===== config.mk =====
export PLATFORM = asap7
export DESIGN_NAME = trap_ctrl
export DESIGN_NICKNAME = d
export VERILOG_FILES = /design/src/rtl/trap_ctrl_pkg.sv /design/src/rtl/trap_ctrl_irq_sync.sv /design/src/rtl/trap_ctrl.sv
export SDC_FILE = /design/constraint.sdc
export NUM_CORES = 1
export LEC_CHECK = 0
export BUFFER_PORTS_ARGS = -buffer_cell BUFx3_ASAP7_75t_R
export CORE_MARGIN = 1
export CORE_UTILIZATION = 45
export CORNER = TC
export CTS_BUF_LIST = BUFx8_ASAP7_75t_R
export CTS_CLUSTER_DIAMETER = 8
export DETAILED_ROUTE_END_ITERATION = 10
export PLACE_DENSITY = 0.9
export SLEW_MARGIN = 30
export SYNTH_ARGS = -nofsm -noshare
export SYNTH_HDL_FRONTEND = slang
export SYNTH_SLANG_ARGS = --single-unit

===== constraint.sdc =====
# times in ps, capacitances in fF
create_clock -name clk -period 215 [get_ports clk]
set_input_delay 43 -clock clk [delete_from_list [all_inputs] [get_ports clk]]
set_output_delay 43 -clock clk [all_outputs]
set_load 5 [all_outputs]

===== src/rtl/trap_ctrl_pkg.sv =====
// Shared definitions for the trap sequencer: FSM state encoding, interrupt
// codes, mcause layout and the machine exception codes used by the core.
package trap_ctrl_pkg;

  typedef enum logic [2:0] {
    ST_IDLE,
    ST_ENTER,
    ST_VECTOR,
    ST_RETURN,
    ST_RESUME
  } trap_state_e;

  // Machine interrupt codes (mcause[4:0] when the interrupt bit is set)
  localparam logic [4:0] IRQ_M_EXT   = 5'd11;
  localparam logic [4:0] IRQ_M_SW    = 5'd3;
  localparam logic [4:0] IRQ_M_TIMER = 5'd7;

  localparam int CAUSE_INTR_BIT = 31;

  // Synchronous exception codes
  localparam logic [4:0] EXC_INST_MISALIGNED  = 5'd0;
  localparam logic [4:0] EXC_INST_ACCESS      = 5'd1;
  localparam logic [4:0] EXC_ILLEGAL_INST     = 5'd2;
  localparam logic [4:0] EXC_BREAKPOINT       = 5'd3;
  localparam logic [4:0] EXC_LOAD_MISALIGNED  = 5'd4;
  localparam logic [4:0] EXC_LOAD_ACCESS      = 5'd5;
  localparam logic [4:0] EXC_STORE_MISALIGNED = 5'd6;
  localparam logic [4:0] EXC_STORE_ACCESS     = 5'd7;
  localparam logic [4:0] EXC_ECALL_M          = 5'd11;

  // mcause value for an interrupt with the given code
  function automatic logic [31:0] irq_cause(input logic [4:0] code);
    logic [31:0] c;
    c = {27'b0, code};
    c[CAUSE_INTR_BIT] = 1'b1;
    return c;
  endfunction

endpackage


===== src/rtl/trap_ctrl_irq_sync.sv =====
// irq_sync: SYNC_STAGES-deep single-bit synchronizer for an asynchronous
// level input. Synchronous active-high reset clears every stage.
//   clk  in  clock
//   rst  in  synchronous reset, active high
//   d    in  asynchronous level
//   q    out synchronized level, SYNC_STAGES cycles behind d
module irq_sync #(
  parameter int SYNC_STAGES = 2
) (
  input  logic clk,
  input  logic rst,
  input  logic d,
  output logic q
);

  logic [SYNC_STAGES-1:0] ff;

  always_ff @(posedge clk) begin
    if (rst) ff <= '0;
    else     ff <= {ff[SYNC_STAGES-2:0], d};
  end

  assign q = ff[SYNC_STAGES-1];

endmodule


===== src/rtl/trap_ctrl.sv =====
// trap_ctrl: trap sequencer in front of the machine-mode CSR file.
// Arbitrates synchronous exceptions, MRET and the three machine interrupts,
// and emits registered one-cycle pulses for trap entry/return plus the PC
// redirect request for the control unit.
//   clk, rst         clock, synchronous active-high reset
//   ext_irq          async external interrupt level (synchronized here)
//   sw_irq/timer_irq synchronous interrupt levels
//   irq_en           global interrupt enable (mstatus.MIE)
//   insn_boundary    pulse: interrupts may be taken this cycle
//   exc_valid/cause  pulse + code: synchronous exception
//   mret             pulse: MRET executing
//   trap_start/finish pulses to the CSR file, trap_cause = mcause
//   redirect/_sel    PC load pulse, source 0 = mtvec, 1 = mepc
//   busy             sequencer not idle; control unit stalls
module trap_ctrl
  import trap_ctrl_pkg::*;
#(
  parameter int SYNC_STAGES = 2
) (
  input  logic        clk,
  input  logic        rst,
  input  logic        ext_irq,
  input  logic        sw_irq,
  input  logic        timer_irq,
  input  logic        irq_en,
  input  logic        insn_boundary,
  input  logic        exc_valid,
  input  logic [4:0]  exc_cause,
  input  logic        mret,
  output logic        trap_start,
  output logic        trap_finish,
  output logic [31:0] trap_cause,
  output logic        redirect,
  output logic        redirect_sel,
  output logic        busy
);

  trap_state_e state, state_nxt;
  logic [31:0] cause_nxt;
  logic        ext_s;
  logic        irq_any;
  logic [4:0]  irq_code;

  irq_sync #(.SYNC_STAGES(SYNC_STAGES)) u_sync (
    .clk (clk),
    .rst (rst),
    .d   (ext_irq),
    .q   (ext_s)
  );

  // Fixed priority: external > software > timer
  always_comb begin
    irq_any  = ext_s | sw_irq | timer_irq;
    irq_code = IRQ_M_TIMER;
    if (ext_s)       irq_code = IRQ_M_EXT;
    else if (sw_irq) irq_code = IRQ_M_SW;
  end

  always_comb begin
    state_nxt = state;
    cause_nxt = trap_cause;
    case (state)
      ST_IDLE: begin
        // Exception beats a simultaneous MRET, which is dropped
        if (exc_valid) begin
          state_nxt = ST_ENTER;
          cause_nxt = {27'b0, exc_cause};
        end else if (mret) begin
          state_nxt = ST_RETURN;
        end else if (insn_boundary && irq_en && irq_any) begin
          state_nxt = ST_ENTER;
          cause_nxt = irq_cause(irq_code);
        end
      end
      ST_ENTER:  state_nxt = ST_VECTOR;
      ST_VECTOR: state_nxt = ST_IDLE;
      ST_RETURN: state_nxt = ST_RESUME;
      ST_RESUME: state_nxt = ST_IDLE;
      default:   state_nxt = ST_IDLE;
    endcase
  end

  // Outputs are registered by decoding the next state, so each pulse lines
  // up with the cycle the FSM spends in the corresponding state.
  always_ff @(posedge clk) begin
    if (rst) begin
      state        <= ST_IDLE;
      trap_cause   <= 32'h0;
      trap_start   <= 1'b0;
      trap_finish  <= 1'b0;
      redirect     <= 1'b0;
      redirect_sel <= 1'b0;
      busy         <= 1'b0;
    end else begin
      state        <= state_nxt;
      trap_cause   <= cause_nxt;
      trap_start   <= (state_nxt == ST_ENTER);
      trap_finish  <= (state_nxt == ST_RETURN);
      redirect     <= (state_nxt == ST_VECTOR) || (state_nxt == ST_RESUME);
      redirect_sel <= (state_nxt == ST_RESUME);
      busy         <= (state_nxt != ST_IDLE);
    end
  end

endmodule


Word level (Yosys, flattened, before mapping)
Cells that the tools add are included.

word-level totals
  bits in registers = 42
  output and inout port bits = 37
  word-level logic and storage cells = 33

operators by class
  equality and inequality tests = 7
  muxes and demuxes = 9
  bitwise gates (word level) = 2
  reductions and logical operators = 7

operators by type and width
  kind                                                             count
  32-bit two-way mux                                               3
  3-bit two-way mux                                                4
  3-bit by 2-bit == test with 1-bit output, second input constant  3
  3-bit one-hot mux with 3 select lines                            1
  3-bit by 1-bit == test with 1-bit output, second input constant  2
  4-bit two-way mux                                                1
  3-bit == test, second input constant                             1
  3-bit logical NOT                                                1
  3-bit AND reduction                                              1
  3-bit nonzero test                                               1
  1-bit logical AND                                                2
  2-bit != test, second input constant                             1
  1-bit OR                                                         2
  2-bit nonzero test                                               1
  1-bit logical OR                                                 1

Depth between registers and ports, before layout
Gate-level depths: netlist of the first run.

  depth after elaboration = 9
  depth in mapped cells = 5

Modules after synthesis
From an unflattened synthesis of the first run, not the netlist that was laid out.

second synthesis, totals
  cells, all modules = 99
  area total of the unflattened synthesis = 11.402 um^2

by module, submodules not included
  module     instances  cells each  area an instance (um^2)  sequential area each (um^2)
  trap_ctrl  1          93          10.483                   3.791
  irq_sync   1          6           0.919                    0.583

Worst setup path after synthesis of the first run
OpenSTA, ideal clock, no wires.

  path kind = flip-flop to flip-flop
  start point = reg u_sync.ff[1]
  end point = reg trap_start
  library setup time = 20.1 ps
  data arrival time = 172.2 ps
  path slack = 22.7 ps
  stages on the path, launching flop included = 6
  buffers on the path = 1
  clock period less this slack = 192.3 ps
  cell sequence = DFFHQNx1 -> INVx1 -> OA31x2 -> OA211x2 -> BUFx6f -> OA211x2

on the way
  longest elaborated chain between the ends = 8

RTL lines
  element                                   RTL line                  RTL
  from (decl)                               trap_ctrl_irq_sync.sv:16  logic [SYNC_STAGES-1:0] ff;
  from (signal assigned)                    trap_ctrl_irq_sync.sv:20  else ff <= {ff[SYNC_STAGES-2:0], d};
  1-bit OR (2 in series)                    trap_ctrl.sv:53           irq_any = ext_s | sw_irq | timer_irq;
  1-bit logical AND                         trap_ctrl.sv:70           end else if (insn_boundary && irq_en && irq_any) begin
  3-bit two-way mux                         trap_ctrl.sv:70
  3-bit two-way mux                         trap_ctrl.sv:68           end else if (mret) begin
  3-bit two-way mux                         trap_ctrl.sv:65           if (exc_valid) begin
  3-bit one-hot mux with 3 select lines     trap_ctrl.sv:62           case (state)
  3-bit by 1-bit == test with 1-bit output  trap_ctrl.sv:97           trap_start <= (state_nxt == ST_ENTER);
  to (signal assigned)                      trap_ctrl.sv:97
  to (decl)                                 trap_ctrl.sv:30           output logic trap_start,

No other way between the ends.
A chain may end at the register's enable or synchronous reset.

==> results of run 1 <==
[logic make-up (layout without fill, tap and decap cells)]
group,count (synthesis),in the layout,synth area share (%)
flip-flops,15,15,37.13
AND/OR/NAND/NOR,16,16,15.22
buffers and inverters,49,50,26.98
other,1,26,0.3713
AO/OA/AOI/OAI,17,17,20.30
[power groups by stage]
stage	clock (mW)	combinational (mW)	sequential (mW)
3_5_place_dp	0	0.0713	0.101
2_1_floorplan	0	0.0629	0.101
6_report	0.0748	0.0714	0.0985
4_1_cts	0.0753	0.0713	0.0985
5_1_grt	0.0775	0.0741	0.0989
3_3_place_gp	0	0.0705	0.101
[registers in the layout (all words and copies together) (netlist names)]
name,cells
trap_start,1
state,3
u_sync.ff,2
trap_cause,6
trap_finish,1
busy,1
redirect,1
[metal layers]
layer  vias to the layer above  wire length, um  share of wire (%)  track usage, %
M7                           -                0                  0               0
M6                           0                0                  0               0
M5                           0               16                8.0           3.157
M4                          25               24                 12           2.838
M3                          64               82                 41           8.365
M2                         363               76                 38           10.09
M1                         314                -                  -               -
[worst reg2reg max path, stage by stage, from the launching register on]
cell	delay (ps)
DFFHQNx1	64
AND3x1	42
OA21x2	31
NAND3x2	18
AO32x1	36
[path summary, 6_finish.rpt]
kind           startpoint             to  cells after the start
max              state[2]   redirect_sel                      2
max reg2reg      state[2]  trap_cause[4]                      4
min reg2reg  u_sync.ff[0]   u_sync.ff[1]                      1
min               ext_irq   u_sync.ff[0]                      2
[cells in the mapped netlist]
master,number
OA21x2,3
AO21x1,2
DFFHQNx1,15
OA31x2,1
AND4x1,1
OA211x2,5
AND3x1,2
OR5x1,1
OR3x1,1
BUFx6f,2
AOI211x1,1
OR4x1,1
BUFx4f,1
BUFx2,26
AND2x4,1
OR2x2,1
INVx1,20
NAND2x1,2
AOI221x1,4
AND2x2,2
NOR2x1,2
NAND3x2,1
NOR3x1,1
AO32x1,1
TIELOx1,1
[per-stage QoR]
stage / worst slack (ps) / hold WS [ps] / std cells / utilization (%) / instance area, um2
6_report: 18.14 / 18.06 / 160 / 58.63 / 14.46
2_1_floorplan: 22.71 / 48.29 / 123 / - / 12.87
5_1_grt: 13.06 / 17.94 / 160 / 58.63 / 14.46
4_1_cts: 17.35 / 18.03 / 160 / 58.63 / 14.46
3_3_place_gp: 14.58 / 49.32 / 156 / 56.32 / 13.89
3_5_place_dp: 11.35 / 49.93 / 156 / 56.32 / 13.89
[layout make-up]
| type | count | area [um2] |
|---|---|---|
| Clock buffer | 3 | 0.5249 |
| Timing Repair Buffer | 26 | 2.274 |
| Inverter | 20 | 0.8748 |
| Sequential cell | 15 | 4.374 |
| Tap cell | 36 | 1.050 |
| Multi-Input combinational cell | 33 | 4.184 |
| Tie cell | 26 | 1.137 |
| Clock inverter | 1 | 0.04374 |
| Fill cell | 154 | 10.21 |
==> impl_metrics.yaml, run 1 <==
run_status:
  run_status: "completed"
route:
  wl_um: 199
  drc_errors: 0
  via_per_inst: 4.788
  initialDrtViolationCount: 15
  dr.pass1.iters: 2
  drtAntennaViolNets: 0
  post_drt_wl_per_cell_um: 1.244
  num_vias: 766
grt:
  grt_usage_pct: 4.917
  grt_pass1_vias: 785
  grt_overflow: 0
  grt_pass1_wl_um: 320
  grt_start_max_net_pins: 11
floorplan:
  dieArea_um2: 50.64
  initial_core_util_pct: 47.76
  num_rows: 18
  io_pins: 51
  die_x_um: 7.116
  die_h_um: 7.116
  core-area_um2: 24.67
setup_path:
  worst_path_max_delay_cell: "DFFHQNx1"
  path_cells: "INVx1 -> BUFx3"
  cp_top_family: "flip-flops"
  end_kind: "output port"
  critical_path.max_stage_delay_ps: 63
  path_class: "flop to output port"
  cp_num_buf_inv: 2
  ff2ff_setup_slack_ps: 19
  cp-start-kind: "flop"
  cp_max_fo: 5
  arrival_ps: 154
  cp.required_ps: 172
power:
  pwr-share-clk_pct: 30.6
  p_per_area_nw_per_um2: 16910
  seqPwrFrac_pct: 40.3
  internal_power_mw: 0.1686
  leakagePower_nw: 10.90
  switchingPower_mw: 0.07606
  total_power_mw: 0.2446
  comb_power_share_pct: 29.2
  switching_share_pct: 31.09
  max-vdd-ir-drop_mv: 6.834
timing:
  tightest_slew_ps: 41.18
  slew_headroom_pct: 87.13
  maxSlewViolCount: 0
  tns_ps: 0
  layout_min_cycle_time_ps: 196.9
  skew_ps: 1.229
  clock.fmax_mhz: 5080
  rsz0062_at_grt: "false"
  fin_crit_sh_pct: 91.56
  final-hold-violation-count: 0
  finalSetupViolCount: 0
clocking:
  htreeDepth: 1
  cts_sinks: 15
  cts_buffers: 3
  root_buffer: "BUFx8"
  holdBufCountCts: 0
  cts_tree: "done"
  clock_latency_ps: 43
  clkSlewWorstSetupHoldPaths_ps: 13
  postCtsSetupBuffers: 0
  cts-resized-gates: 0
  cts_buffer_depth: 2
layout:
  final_nets: 139
  diodes: 0
  area_growth_pct: 22.77
  drive_gt1_share_pct: 34.68
  final_cell_mix: "TIELOx1, BUFx3, INVx1"
synth:
  yosysTopAreaCell: "DFFHQNx1"
  ys_ff_latch: 15
  syn_area_um2: 11.78
  yosys_warnings: 1
  ys_seq_area_share_pct: 37.13
  synthTopCellsByArea: "DFFHQNx1, BUFx2, INVx1, AOI221x1, OA211x2"
  synthCells: 98
  yosysTopAreaCellShare_pct: 37.13
  synth_cell_types: 25
  syn_avg_cell_area_um2: 0.1202
place:
  place_congestion: 0.4597
  port_buffers: 24
  hpwl_um: 176.2
run:
  drv_cap: 0
worst_hold_path:
  hold_path_class: "primary input to flop"
No activity file was read; power rests on OpenSTA's default activity.
==> run 2, diff against run 1 <==
Settings changed: BUFFER_PORTS_ARGS -buffer_cell BUFx3_ASAP7_75t_R to not set, DONT_BUFFER_PORTS set to 1, PLACE_DENSITY 0.9 to 0.72.
==> impl_metrics.yaml, run 2 (synthesized netlist as in run 1, its figures left out) <==
layout:
  regMostFlops: "trap_cause"
  diodes: 0
  drive_gt1_share_pct: 20.59
  multi_input_area_um2: 4.184
  stdcell_count: 138
  largest_reg_flops: 6
  regArea_um2: 4.374
  reg_top3: "trap_cause: 6 flops, state: 3 flops, u_sync.ff: 2 flops"
  fill_cells: 139
  final_nets: 117
  area_growth_pct: 6.308
  mostFrequentLayoutCell: "TIELOx1"
  final_cell_mix: "TIELOx1, INVx1, DFFHQNx1"
setup_path:
  path_class: "flop to output port"
  cp_top_family: "buffers and inverters"
  cp-start-kind: "flop"
  critical_path.max_stage_delay_ps: 53
  cpMostUsedCell: "BUFx3"
  arrival_ps: 157
  cp.required_ps: 172
  cp_num_buf_inv: 3
  worst_path_max_delay_cell: "DFFHQNx1"
  path_cells: "BUFx3 -> INVx1 -> BUFx3"
  end_kind: "output port"
  cp_max_fo: 4
clocking:
  htreeDepth: 1
  root_buffer: "BUFx8"
  postCtsSetupBuffers: 0
  holdBufCountCts: 1
  cts_buffer_depth: 2
  clkSlewWorstSetupHoldPaths_ps: 13
  cts_tree: "done"
  clock_latency_ps: 43
  cts-resized-gates: 0
  cts_buffers: 3
  cts_sinks: 15
timing:
  final-hold-violation-count: 0
  finalSetupViolCount: 0
  tns_ps: 0
  rsz0062_at_grt: "false"
  slew_headroom_pct: 83.95
  setup_slack_ps: 14.59
  tightest_slew_ps: 51.38
  clock.fmax_mhz: 4990
  maxSlewViolCount: 0
  skew_ps: 1.199
  whs_ps: 2.315
  layout_min_cycle_time_ps: 200.4
  fin_crit_sh_pct: 93.21
floorplan:
  dieArea_um2: 50.64
  io_pins: 51
  die_x_um: 7.116
  num_rows: 18
  die_h_um: 7.116
  core-area_um2: 24.67
  initial_core_util_pct: 47.76
route:
  wl_m2_um: 52
  wl_um: 182
  via_per_inst: 4.855
  drtAntennaViolNets: 0
  dr.pass1.iters: 2
  dr_wl_m3_um: 64
  post_drt_wl_per_cell_um: 1.319
  drc_errors: 0
  initialDrtViolationCount: 7
  num_vias: 670
  wl_m4_um: 33
place:
  dp_slack_ps: 21.21
  dp_cells: 133
  port_buffers: 0
  place_congestion: 0.4830
  hpwl_um: 159.7
grt:
  grt_overflow: 0
  grt_pass1_wl_um: 274
  grt_start_max_net_pins: 11
  grt_usage_pct: 4.495
  grt_pass1_vias: 718
power:
  p_per_area_nw_per_um2: 18280
  total_power_mw: 0.2290
  max-vdd-ir-drop_mv: 7.145
  leakagePower_nw: 8.298
run:
  drv_cap: 0
worst_hold_path:
  hold_path_class: "primary input to flop"
run_status:
  run_status: "completed"
[run 2: layout make-up]
cell class | count | area share [%]
sequential | 15 | 34.92
tie | 26 | 9.080
clock buffer | 3 | 4.191
clock inverter | 1 | 0.3492
timing repair buffer | 4 | 2.678
multi-input combinational | 33 | 33.41
inverter | 20 | 6.985
tap | 36 | 8.382
[run 2: layer usage]
| layer | part of all wire [%] | track usage (%) |
|---|---|---|
| M7 | 0 | 0 |
| M6 | 0 | 0 |
| M5 | 17 | 6.143 |
| M4 | 18 | 3.506 |
| M3 | 35 | 6.667 |
| M2 | 29 | 6.711 |
[run 2: final timing paths]
path / depth (start not counted) / start / slack [ps] / endpoint
min reg2reg: 1 / u_sync.ff[0] / 50 / u_sync.ff[1]
min: 1 / ext_irq / 2 / u_sync.ff[0]
max reg2reg: 4 / state[0] / 24 / trap_cause[4]
max: 3 / state[2] / 15 / redirect_sel
[run 2: worst register-to-register path: stages, from the launching register on]
cell and delay [ps]:
DFFHQNx1 62, AND3x1 41, OA21x2 31, NAND3x2 17
AO32x1 35
[run 2: where the power goes]
group / total [mW] / internal, mW / switching [mW]
logic: 0.0553 / 0.0151 / 0.0402
registers: 0.0983 / 0.0940 / 0.00431
clock network: 0.0754 / 0.0482 / 0.0272
[run 2: stage by stage]
| stage | util (%) | area [um2] |
|---|---|---|
| 2_1_floorplan | - | 12.87 |
| 3_5_place_dp | 48.17 | 11.88 |
| 5_1_grt | 50.77 | 12.52 |
| 3_3_place_gp | 48.17 | 11.88 |
| 6_report | 50.77 | 12.52 |
| 4_1_cts | 50.77 | 12.52 |
